==> config.mk <==
export PLATFORM = ihp-sg13g2
export DESIGN_NAME = round_ctrl
export DESIGN_NICKNAME = d
export VERILOG_FILES = /design/src/rtl/round_ctrl.sv
export SDC_FILE = /design/constraint.sdc
export NUM_CORES = 1
export LEC_CHECK = 0
export ABC_AREA = 0
export BUFFER_PORTS_ARGS = -buffer_cell sg13g2_buf_2
export CORE_MARGIN = 20
export CORE_UTILIZATION = 34
export CTS_BUF_LIST = sg13g2_buf_8
export CTS_CLUSTER_SIZE = 8
export DETAILED_ROUTE_END_ITERATION = 8
export HOLD_SLACK_MARGIN = 0.02
export SETUP_SLACK_MARGIN = 0.5
export SKIP_LAST_GASP = 1
export SYNTH_ARGS = -nofsm -noshare
export SYNTH_HDL_FRONTEND = slang
export SYNTH_SLANG_ARGS = --single-unit
==> constraint.sdc <==
create_clock -name clk -period 1.6 [get_ports clk]
set_input_delay 0.08 -clock clk [delete_from_list [all_inputs] [get_ports clk]]
set_output_delay 0.08 -clock clk [all_outputs]
set_load 0.005 [all_outputs]
==> src/rtl/round_ctrl.sv <==
// Purpose : typing-tutor round controller; sequences IDLE->ARM->RUN->DONE, scores keys, drives timer.
// Latency : all outputs registered; a key scored on cycle N is visible in the counters on cycle N+1.
// Backpr. : none; key_valid is a per-cycle strobe, so a key held high is scored once per cycle.
//
// Ports
//   clk, reset        rising-edge clock, asynchronous active-low reset
//   start             round start request (honoured in IDLE and DONE only)
//   time_left         remaining time from the timer; zero means expired
//   key_valid/code    keystroke strobe and its ASCII code
//   expected_code     target character at char_idx (text ROM data)
//   timer_en/clr      timer count enable (RUN) and one-cycle reload pulse (ARM)
//   char_idx          text ROM address of the next expected character
//   correct_cnt       saturating count of matching keystrokes
//   error_cnt         saturating count of mismatching keystrokes
//   state, done       current state (IDLE=0 ARM=1 RUN=2 DONE=3), level high in DONE
module round_ctrl #(
    parameter int TIME_W   = 4,
    parameter int SCORE_W  = 8,
    parameter int IDX_W    = 6,
    parameter int TEXT_LEN = 32
) (
    input  logic               clk,
    input  logic               reset,
    input  logic               start,
    input  logic [TIME_W-1:0]  time_left,
    input  logic               key_valid,
    input  logic [7:0]         key_code,
    input  logic [7:0]         expected_code,
    output logic               timer_en,
    output logic               timer_clr,
    output logic [IDX_W-1:0]   char_idx,
    output logic [SCORE_W-1:0] correct_cnt,
    output logic [SCORE_W-1:0] error_cnt,
    output logic [1:0]         state,
    output logic               done
);

    typedef enum logic [1:0] {
        ST_IDLE = 2'd0,
        ST_ARM  = 2'd1,
        ST_RUN  = 2'd2,
        ST_DONE = 2'd3
    } state_t;

    localparam logic [SCORE_W-1:0] SCORE_MAX = '1;
    localparam logic [IDX_W-1:0]   IDX_LAST  = IDX_W'(TEXT_LEN);

    state_t             r_state;
    logic               r_timer_en;
    logic               r_timer_clr;
    logic               r_done;
    logic [IDX_W-1:0]   r_char_idx;
    logic [SCORE_W-1:0] r_correct_cnt;
    logic [SCORE_W-1:0] r_error_cnt;

    logic               w_expired;
    logic               w_match;
    logic [IDX_W-1:0]   w_idx_nxt;
    logic [SCORE_W-1:0] w_correct_nxt;
    logic [SCORE_W-1:0] w_error_nxt;

    assign w_expired     = (time_left == '0);
    assign w_match       = (key_code == expected_code);
    assign w_idx_nxt     = r_char_idx + 1'b1;
    // Counters stick at all-ones instead of wrapping back to zero.
    assign w_correct_nxt = (r_correct_cnt == SCORE_MAX) ? r_correct_cnt : r_correct_cnt + 1'b1;
    assign w_error_nxt   = (r_error_cnt   == SCORE_MAX) ? r_error_cnt   : r_error_cnt   + 1'b1;

    always_ff @(posedge clk or negedge reset) begin
        if (!reset) begin
            r_state       <= ST_IDLE;
            r_timer_en    <= 1'b0;
            r_timer_clr   <= 1'b0;
            r_done        <= 1'b0;
            r_char_idx    <= '0;
            r_correct_cnt <= '0;
            r_error_cnt   <= '0;
        end else begin
            case (r_state)
                ST_IDLE, ST_DONE: begin
                    // A new round wipes the previous score on the same edge it arms the timer.
                    if (start) begin
                        r_state       <= ST_ARM;
                        r_timer_clr   <= 1'b1;
                        r_done        <= 1'b0;
                        r_char_idx    <= '0;
                        r_correct_cnt <= '0;
                        r_error_cnt   <= '0;
                    end
                end
                ST_ARM: begin
                    r_state     <= ST_RUN;
                    r_timer_clr <= 1'b0;
                    r_timer_en  <= 1'b1;
                end
                ST_RUN: begin
                    // Expiry wins over a key arriving in the same cycle; that key is dropped.
                    if (w_expired) begin
                        r_state    <= ST_DONE;
                        r_timer_en <= 1'b0;
                        r_done     <= 1'b1;
                    end else if (key_valid) begin
                        if (w_match) begin
                            r_correct_cnt <= w_correct_nxt;
                            r_char_idx    <= w_idx_nxt;
                            // char_idx tracks characters completed, so it decides text end
                            // even when a narrow correct_cnt has already saturated.
                            if (w_idx_nxt == IDX_LAST) begin
                                r_state    <= ST_DONE;
                                r_timer_en <= 1'b0;
                                r_done     <= 1'b1;
                            end
                        end else begin
                            r_error_cnt <= w_error_nxt;
                        end
                    end
                end
                default: begin
                    r_state <= ST_IDLE;
                end
            endcase
        end
    end

    assign timer_en    = r_timer_en;
    assign timer_clr   = r_timer_clr;
    assign done        = r_done;
    assign char_idx    = r_char_idx;
    assign correct_cnt = r_correct_cnt;
    assign error_cnt   = r_error_cnt;
    assign state       = r_state;

endmodule

==> results of run 1 <==
-- critical path, delay by kind of cell (launching register included) --
| family | cells | cell delay, ps |
|---|---|---|
| and+or+nand+nor | 2 | 330 |
| muxes | 2 | 260 |
| DFF | 1 | 210 |
| buffers and inverters | 2 | 200 |
| AOI/OAI and AO/OA | 1 | 60 |
-- power by group --
| group | internal (mW) | total (mW) | switching, mW |
|---|---|---|---|
| logic | 0.252 | 0.550 | 0.299 |
| registers | 1.05 | 1.13 | 0.0730 |
| clock network | 0.237 | 0.405 | 0.168 |
-- layout make-up --
type / count / share of cell area, %
clock buffer: 5 / 3.18
clock inverter: 3 / 0.441
inverter: 14 / 2.06
multi-input combinational: 134 / 39.0
sequential: 27 / 35.7
timing repair buffer: 76 / 19.6
-- synthesized netlist by cell type (4+ instances only) --
library cell     instances
sg13g2_nand4_1          11
sg13g2_and3_1            4
sg13g2_nand2_1          12
sg13g2_nand3_1          10
sg13g2_inv_1            14
sg13g2_dfrbpq_1         27
sg13g2_and4_1            4
sg13g2_a21oi_1          20
sg13g2_nor2_1            8
sg13g2_xor2_1            8
sg13g2_buf_4             4
sg13g2_o21ai_1          17
sg13g2_a22oi_1           5
sg13g2_and2_1            9
-- final timing paths --
check | cells after the start | endpoint | start | slack, ps
min | 3 | timer_clr$_DFFE_PN0P_ | start | 160
max reg2reg | 7 | correct_cnt[3]$_DFFE_PN0P_ | state[0]$_DFFE_PN0P_ | 410
min reg2reg | 2 | done$_DFFE_PN0P_ | done$_DFFE_PN0P_ | 280
min in group asynchronous | 1 | char_idx[4]$_DFFE_PN0P_ | reset | 180
max | 7 | correct_cnt[3]$_DFFE_PN0P_ | state[0]$_DFFE_PN0P_ | 410
max in group asynchronous | 2 | state[1]$_DFFE_PN0P_ | reset | 1120
-- metal layers --
layer,up-vias,track usage [%],routed length (um)
Metal1,826,-,-
Metal3,19,6.73,2500
Metal2,647,14.0,3870
Metal4,0,0,87
Metal5,-,0,0
-- per-stage QoR --
step	cell area (um^2)	utilization, %
floorplan	2940	-
global placement	3360	41.9
detailed placement	3360	41.9
CTS	3650	45.5
global route	3710	46.3
finish	3710	46.3
-- state kept, by name, indices dropped and copies added (netlist names) --
| register | cells |
|---|---|
| correct_cnt | 8 |
| error_cnt | 8 |
| timer_en | 1 |
| state | 2 |
| char_idx | 6 |
| done | 1 |
| timer_clr | 1 |
-- logic make-up after synthesis --
group,count (synthesis),share of synthesized area [%]
compound gates,45,14.7
xor+xnor,9,4.46
buf+inv,23,6.63
flops,27,45.2
mux,3,1.86
simple gates,77,27.2
-- what timing repair did --
action,CTS,global route
setup buffers,10,3
gates resized for setup,15,9
endpoints found under the hold margin,0,0
setup endpoints to repair,21,22
hold buffers,0,0
pin swaps,12,7
gates cloned,0,0
==> qor.txt, run 1 <==
======================================================================================
Status                                                                       completed
Placed instance count                                                              238
Total of flip-flops plus latches after synthesis                                    27
Routability-driven placement congestion ratio                                    0.486
Number of clock sinks                                                               27
Die H                                                                           133 um
Number of warnings issued by yosys                                                   1
Width of the die                                                                133 um
All-layer global routing usage                                                   4.95%
Share of synthesized area occupied by flip-flops and latches                     45.2%
Commonest non-fill, non-tap cell in the layout                            sg13g2_buf_2
Biggest fanout along the worst timing path                                           5
Number of fillers in the final layout                                              486
Area occupied by multi-input gates                                        0.00144 mm^2
Clk slew on worst S/H paths                                                      30 ps
Maximum number of pins on one net before global-route repair                         9
Area enclosed by the die boundary                                          0.0176 mm^2
Total Neg Setup Slack                                                             0 ps
Average cell area after synthesis                                            15.9 um^2
Critical Path End Type                                                       flip-flop
Maximum clock rate                                                             843 MHz
Worst clock skew                                                               2.14 ps
Total of buffers placed on input and output ports                                   50
Leakage power summed over all cells                                             290 nW
Global-route wire length before repair                                         9860 um
Post-route non-filler standard cell count                                          259
Area contributors post-synth                                              sg13g2_dfrbpq_1, sg13g2_a21oi_1, sg13g2_o21ai_1
Post-DP HPWL                                                                   4970 um
Via count of the routed design                                                    1492
Post-synthesis instance area                                              0.00293 mm^2
Max-cap viol count                                                                   0
Most frequent cells in the layout                                         sg13g2_buf_2, sg13g2_dfrbpq_1, sg13g2_inv_1, sg13g2_o21ai_1, sg13g2_a21oi_1
Total power                                                                    2.08 mW
Number of hold-slack violations in the final timing report                           0
Worst voltage drop across the vdd grid                                       0.00693 V
CP max-delay cell                                                         sg13g2_dfrbpq_2
Number of max-fanout violations in the final report                                  0
FP Rows                                                                             23
Sum of overflow across all layers after global routing                               0
Synth top area share                                                             45.2%
Endpoints failing setup                                                              0
Startpoint kind of the worst setup timing path                               flip-flop
Class of the tightest hold or removal check                                  in -> reg
DRC violation count after routing                                                    0
Average vias per placed instance                                                  5.76
Taps Inserted                                                                        0
Post-detailed-route wirelength per cell                                        24.9 um
Area occupied by registers                                                0.00132 mm^2
Synth-to-Final Area Change                                                       26.7%
Inserted Clock Buffers                                                               5
Routed Wire Length                                                             6460 um
Number of distinct standard cells referenced by the synthesized netlist             29
Arrival time worst endpoint                                                    1210 ps
Number of DRC violations after detailed-routing iteration 0                         78
Max Transition Viols Final                                                           0
DP Worst Slack                                                                  261 ps
Count of H-tree levels built during CTS                                              2
DRT Pass-1 Iters                                                                     4
Final Net Count                                                                    282
Unrepaired setup endpoints after global routing                                    yes
Cell breakdown of the critical path                                       mux2_1 -> mux2_1 -> nand4_1 -> buf_1 -> buf_2 -> or3_2 -> a21oi_2
Post-layout min period                                                         1190 ps
Cell type contributing the most total cell area after synthesis           sg13g2_dfrbpq_1
Worst Slack Setup Final                                                         414 ps
Core footprint                                                            0.00801 mm^2
Cell Pwr Density                                                           562 mW/mm^2
Slew at the pin closest to its max-slew limit                                   237 ps
Mapped Nets                                                                        208
Clock network latency to the later pin of the worst-skew pair                   140 ps
Share of final-layout standard cells stronger than drive strength 1              32.0%
Vias in the first global route                                                    1478
TritonCTS clock tree                                                             built
Max Root-Sink Buffers                                                                2
Peak per-stage delay on the critical path                                       210 ps
CP Class                                                                    reg -> reg
Initial antenna violation count                                                      0
Root Driver                                                               sg13g2_buf_8
Crit share post-route                                                            74.1%
Tightest hold margin                                                            158 ps
Worst slew margin relative to its limit                                          90.6%
Required time of the worst setup path                                          1620 ps
Cell mode on critical path                                                sg13g2_mux2_1
I/O pin total                                                                       51
Post-Syn Instances                                                                 184
Initial Util                                                                     36.5%
Count of nets left with antenna violations after detail routing                      0
Leading register cell type out of synthesis                               sg13g2_dfrbpq_1
Diodes inserted                                                                      0
======================================================================================
Note: power is estimated with default switching activity, not from simulation.
==> run 2: changes to the inputs <==
ABC_AREA = 1   (was 0)
clock period = 1.04 ns   (was 1.6 ns; I/O delays follow)
==> run 2 against run 1 <==
Effect of this change: the run now ends with negative setup slack unresolved; global-route usage grew 0.48 points; worst hold slack lost 9.3 ps; die area down 1.9%; first-iteration DRC count decreased by 18%; synthesized area decreased by 2.7%; design area grew 20%; highest routed layer is now Metal5; clock power is 53% higher; critical path depth increased by 3; clock skew rose by 1.8 ps; synthesized cell count grew 11%.
==> qor.txt, run 2 <==
======================================================================================
Most common cell in the netlist                                           sg13g2_nand2_1
Class of the tightest hold or removal check                                in -> async
Violations in the final reports                                           negative setup slack
Post-synthesis simple-gate area fraction                                         33.6%
Post-Syn Instances                                                                 204
Area contributors post-synth                                              sg13g2_dfrbpq_1, sg13g2_nand2_1, sg13g2_o21ai_1
Number of distinct standard cells referenced by the synthesized netlist             21
Launching point of the worst reg2reg path                                 state[1]$_DFFE_PN0P_
Vias in the first global route                                                    1743
Post-DP HPWL                                                                   5150 um
Final Net Count                                                                    363
Synth top area share                                                             46.5%
Routability-driven placement congestion ratio                                    0.518
Maximum number of pins on one net before global-route repair                         9
Count of H-tree levels built during CTS                                              2
Leading register cell type out of synthesis                               sg13g2_dfrbpq_1
Worst slew margin relative to its limit                                          89.8%
Mapped Nets                                                                        228
Cells on worst reg2reg path                                                         10
Startpoint kind of the worst setup timing path                               flip-flop
Number of hold-slack violations in the final timing report                           0
Xor and xnor fraction of the mapped netlist area                                 4.08%
Total Neg Setup Slack                                                         -1730 ps
Biggest fanout along the worst timing path                                           4
Die H                                                                           132 um
Final design instance area without fill                                   0.00444 mm^2
Dominant combinational cell family by area after synthesis                simple AND/OR/NAND/NOR gates
Diodes inserted                                                                      0
Crit share post-route                                                             111%
Compound-gate portion of the synthesized area                                    8.73%
Total of flip-flops plus latches after synthesis                                    27
Number of max-fanout violations in the final report                                  0
I/O pin total                                                                       51
Cell area reported after detailed placement                               0.00369 mm^2
Cell breakdown of the critical path                                       inv_2 -> nor2_2 -> nand2_2 -> a22oi_1 -> buf_1 -> buf_1 -> nand2_2 -> nor2_2 -> nand3_1 -> o21ai_1
Width of the die                                                                132 um
Max-cap viol count                                                                   0
Metal4 wire length                                                              102 um
Initial Util                                                                     35.9%
Share of synthesized area occupied by flip-flops and latches                     46.5%
Max Transition Viols Final                                                           0
All-layer global routing usage                                                   5.43%
Metal3 wire length                                                             2790 um
Inserted Clock Buffers                                                               5
Average vias per placed instance                                                  5.05
Maximum clock rate                                                             866 MHz
Worst-case register-to-register setup slack                                    -110 ps
Total of buffers placed on input and output ports                                   50
Clk slew on worst S/H paths                                                      30 ps
Root Driver                                                               sg13g2_buf_8
Average cell area after synthesis                                            14.0 um^2
Commonest cells in the synthesized netlist                                sg13g2_nand2_1, sg13g2_dfrbpq_1, sg13g2_inv_1
Unrepaired setup endpoints after global routing                                    yes
CP Class                                                                    reg -> reg
Worst voltage drop across the vdd grid                                        0.0127 V
Total power                                                                    3.99 mW
TritonCTS clock tree                                                             built
Required time of the worst setup path                                          1050 ps
Share of cell area taken by muxes after synthesis                                   0%
Slew at the pin closest to its max-slew limit                                   255 ps
Clock network latency to the later pin of the worst-skew pair                   150 ps
Number of warnings issued by yosys                                                   1
Via count of the routed design                                                    1711
Core footprint                                                            0.00793 mm^2
Routed Wire Length                                                             6940 um
Number of clock sinks                                                               27
Endpoints failing setup                                                             21
Share of final-layout standard cells stronger than drive strength 1              41.6%
Most frequent cells in the layout                                         sg13g2_buf_1, sg13g2_buf_2, sg13g2_nand2_2, sg13g2_inv_1, sg13g2_buf_8
FP Rows                                                                             23
Cell Pwr Density                                                           900 mW/mm^2
Worst reg2reg path endpoint                                               char_idx[4]$_DFFE_PN0P_
Synth-to-Final Area Change                                                       55.9%
Area enclosed by the die boundary                                          0.0173 mm^2
Total routed wire length on the Metal2 layer                                   4040 um
Post-layout min period                                                         1150 ps
CP max-delay cell                                                         sg13g2_dfrbpq_2
Post-synthesis instance area                                              0.00285 mm^2
Arrival time worst endpoint                                                    1170 ps
Initial antenna violation count                                                      0
Worst clock skew                                                               3.98 ps
Sum of overflow across all layers after global routing                               0
Post-detailed-route wirelength per cell                                        20.5 um
Leakage power summed over all cells                                             252 nW
Commonest non-fill, non-tap cell in the layout                            sg13g2_buf_1
Number of DRC violations after detailed-routing iteration 0                         64
Global-route wire length before repair                                        10600 um
Critical Path End Type                                                       flip-flop
Worst Slack Setup Final                                                        -115 ps
Cell type contributing the most total cell area after synthesis           sg13g2_dfrbpq_1
Quantity of hold-fixing buffers added after cts                                      0
DRC violation count after routing                                                    0
Taps Inserted                                                                        0
Peak per-stage delay on the critical path                                       200 ps
Status                                                                    finished, violations left
Max Root-Sink Buffers                                                                2
DRT Pass-1 Iters                                                                     4
Count of nets left with antenna violations after detail routing                      0
======================================================================================
run 2: routing by layer:
layer   vias to the layer above  global-route usage (%)  share of wire [%]
Metal1                      942                       -                  -
Metal2                      743                    14.3                 58
Metal3                       24                    8.21                 40
Metal4                        2                       0                1.5
Metal5                        -                       0              0.086
run 2: through the flow:
stage	utilization, %	hold WS (ps)	worst slack (ps)	instances
after floorplan	-	149	-79.3	204
after global placement	46.6	282	-61.2	302
after detailed placement	46.6	287	-123	302
after CTS	52.4	145	-90.7	329
after global routing	56.0	152	-196	339
final	56.0	148	-115	339
run 2: layout make-up:
cell class                      instances  area (um^2)
Clock buffer                            5          118
Clock inverter                          2         10.9
Fill cell                             454         3490
Inverter                               25          147
Multi-Input combinational cell        147         1430
Sequential cell                        27         1350
Timing Repair Buffer                  133         1390
run 2: how the worst max path moves through the flow:
stage | start | to | slack, ps | cells past startpoint
after floorplan | state[0]$_DFFE_PN0P_ | correct_cnt[5]$_DFFE_PN0P_ | -80 | 9
after global placement | state[1]$_DFFE_PN0P_ | correct_cnt[6]$_DFFE_PN0P_ | -60 | 10
after detailed placement | state[1]$_DFFE_PN0P_ | correct_cnt[6]$_DFFE_PN0P_ | -120 | 9
after CTS | state[1]$_DFFE_PN0P_ | correct_cnt[6]$_DFFE_PN0P_ | -90 | 9
after global routing | state[1]$_DFFE_PN0P_ | char_idx[4]$_DFFE_PN0P_ | -200 | 11
final | state[1]$_DFFE_PN0P_ | char_idx[4]$_DFFE_PN0P_ | -110 | 10
run 2: power by group:
group / total [mW] / internal, mW / switching (mW)
registers: 1.74 / 1.67 / 0.0761
clock network: 0.621 / 0.361 / 0.259
logic: 1.63 / 0.857 / 0.771
run 2: what timing repair did:
item	4_1_cts	5_1_grt
setup buffers	20	10
setup endpoints to repair	41	43
pin swaps	21	9
resized for setup	36	30
run 2: cells by family after synthesis:
| group | count (synthesis) |
|---|---|
| AO/OA/AOI/OAI | 27 |
| flip-flops | 27 |
| AND/OR/NAND/NOR | 112 |
| XOR/XNOR | 8 |
| buffers and inverters | 30 |
run 2: critical path: cells and delay by family, from the launching register on:
kind | cells | cell delay, ps
compound gates | 2 | 180
buf+inv | 3 | 220
simple gates | 5 | 430
flops | 1 | 200
==> run 3: changes to the inputs <==
CORE_ASPECT_RATIO = 1.5   (was unset)
GPL_TIMING_DRIVEN = 0   (was unset)
clock period = 1.1 ns   (was 1.04 ns; I/O delays follow)
==> run 3 against run 2 <==
Effect of this change: the run still ends with negative setup slack unresolved; final cell count fell by 2.4%; global-route usage up 0.32 points; utilization increased by 0.087 points; critical path type unchanged; count of clock-buffer cells in the layout stayed put; first-iteration DRC count grew 58%; highest routed layer is now Metal4; largest power group is now combinational logic; clock power down 3.9%.
==> qor.txt, run 3 (same netlist as run 2, synthesis figures left out) <==
==================================================================================
Maximum clock rate                                                         767 MHz
Class of the tightest hold or removal check                              in -> reg
Launching point of the worst reg2reg path                             state[1]$_DFFE_PN0P_
Width of the die                                                            115 um
Crit path from                                                        state[1]$_DFFE_PN0P_
Inserted Clock Buffers                                                           5
Initial Util                                                                 36.2%
Worst slew margin relative to its limit                                      88.4%
Peak per-stage delay on the critical path                                   200 ps
Worst clock skew                                                           3.07 ps
Vias in the first global route                                                1657
Total Neg Setup Slack                                                     -2580 ps
Final Net Count                                                                354
Fin util                                                                     56.1%
Initial antenna violation count                                                  0
Critical Path End                                                     char_idx[0]$_DFFE_PN0P_
Taps Inserted                                                                    0
Share of final-layout standard cells stronger than drive strength 1          43.8%
Root Driver                                                           sg13g2_buf_8
Required time of the worst setup path                                      1120 ps
Routed Wire Length                                                         7530 um
Slew at the pin closest to its max-slew limit                               290 ps
Synth-to-Final Area Change                                                   55.1%
Area enclosed by the die boundary                                      0.0174 mm^2
Total of buffers placed on input and output ports                               50
Maximum number of pins on one net before global-route repair                     9
Worst reg2reg path endpoint                                           char_idx[0]$_DFFE_PN0P_
DRC violation count after routing                                                0
Worst Slack Setup Final                                                    -204 ps
Clk slew on worst S/H paths                                                  30 ps
Via count of the routed design                                                1728
Worst voltage drop across the vdd grid                                    0.0184 V
Number of fillers in the final layout                                          449
Number of DRC violations after detailed-routing iteration 0                    101
Violations in the final reports                                       negative setup slack
CP Class                                                                reg -> reg
Unrepaired setup endpoints after global routing                                yes
Max Transition Viols Final                                                       0
Total power                                                                4.09 mW
All-layer global routing usage                                               5.75%
Status                                                                finished, violations left
Startpoint kind of the worst setup timing path                           flip-flop
Number of max-fanout violations in the final report                              0
Critical Path End Type                                                   flip-flop
Sum of overflow across all layers after global routing                           0
Max-cap viol count                                                               0
Quantity of hold-fixing buffers added after cts                                  0
Number of hold-slack violations in the final timing report                       0
Worst-case register-to-register setup slack                                -200 ps
TritonCTS clock tree                                                         built
Core footprint                                                        0.00787 mm^2
Global-route wire length before repair                                    10800 um
Biggest fanout along the worst timing path                                       4
Post-detailed-route wirelength per cell                                    22.8 um
Endpoints failing setup                                                         22
Diodes inserted                                                                  0
Arrival time worst endpoint                                                1330 ps
Cells on worst reg2reg path                                                     13
Routability-driven placement congestion ratio                                0.580
FP Rows                                                                         28
Max Root-Sink Buffers                                                            2
DRT Pass-1 Iters                                                                 4
Cell Pwr Density                                                       927 mW/mm^2
CP max-delay cell                                                     sg13g2_dfrbpq_2
Clock network latency to the later pin of the worst-skew pair               150 ps
Count of H-tree levels built during CTS                                          2
Leakage power summed over all cells                                         248 nW
Die H                                                                       152 um
Most frequent cells in the layout                                     sg13g2_buf_2, sg13g2_buf_1, sg13g2_nand2_2, sg13g2_inv_1
Commonest non-fill, non-tap cell in the layout                        sg13g2_buf_2
Post-layout min period                                                     1300 ps
Crit share post-route                                                         119%
Cell breakdown of the critical path                                   buf_2 -> nor2b_2 -> nor2_2 -> nand2_2 -> a22oi_1 -> buf_1 -> buf_1 -> buf_2 -> nand2_2 -> nor2_2 -> buf_1 -> nor2_2 -> a21oi_2
Average vias per placed instance                                              5.22
Count of nets left with antenna violations after detail routing                  0
Post-DP HPWL                                                               4910 um
I/O pin total                                                                   51
Number of clock sinks                                                           27
==================================================================================
run 3: stage by stage:
stage,instance area (um^2),setup WS [ps],hold slack (ps),std cells
2_1_floorplan,2900,-19.3,152,204
3_3_place_gp,3350,-210,279,254
3_5_place_dp,3430,-609,282,264
4_1_cts,4170,-87.2,212,322
5_1_grt,4410,-286,236,331
6_report,4410,-204,223,331
run 3: repair_timing:
| action | CTS | global route |
|---|---|---|
| cloned | 0 | 0 |
| setup buffers | 50 | 9 |
| pin swaps | 20 | 11 |
| resized for setup | 39 | 33 |
| endpoints found under the setup margin | 27 | 31 |
run 3: cell type report:
| class | instances | area [um^2] | share of cell area (%) |
|---|---|---|---|
| inverters | 25 | 158 | 3.58 |
| plain buffers | 5 | 92.5 | 2.10 |
| clock buffers | 5 | 118 | 2.67 |
| multi-input cells | 147 | 1460 | 33.0 |
| flip-flops and latches | 27 | 1340 | 30.4 |
| repair buffers | 119 | 1230 | 27.9 |
| clock inverters | 3 | 16.3 | 0.370 |
run 3: worst max-delay path: cells and delay by family, from the launching register on:
family / cells / cell delay (ps)
simple gates: 6 / 370
flops: 1 / 200
compound gates: 2 / 190
buf+inv: 5 / 440
run 3: power by group:
part / switching (mW) / internal [mW]
Clock: 0.253 / 0.345
Sequential: 0.0789 / 1.58
Combinational: 0.808 / 1.03
run 3: metal layers:
layer	GRT usage, %	up-vias	routed length (um)
Metal1	-	927	-
Metal2	15.5	758	4390
Metal3	8.19	43	2910
Metal4	0	0	230
Metal5	0	-	0
run 3: worst min-delay path by stage:
stage                               to  slack [ps]  cells after the start        startpoint
2_1_floorplan  char_idx[2]$_DFFE_PN0P_         150                      0             reset
3_3_place_gp          done$_DFFE_PN0P_         280                      2  done$_DFFE_PN0P_
3_5_place_dp          done$_DFFE_PN0P_         280                      2  done$_DFFE_PN0P_
4_1_cts           state[1]$_DFFE_PN0P_         210                      5         key_valid
5_1_grt           state[1]$_DFFE_PN0P_         240                      4             start
6_report          state[1]$_DFFE_PN0P_         220                      4             start
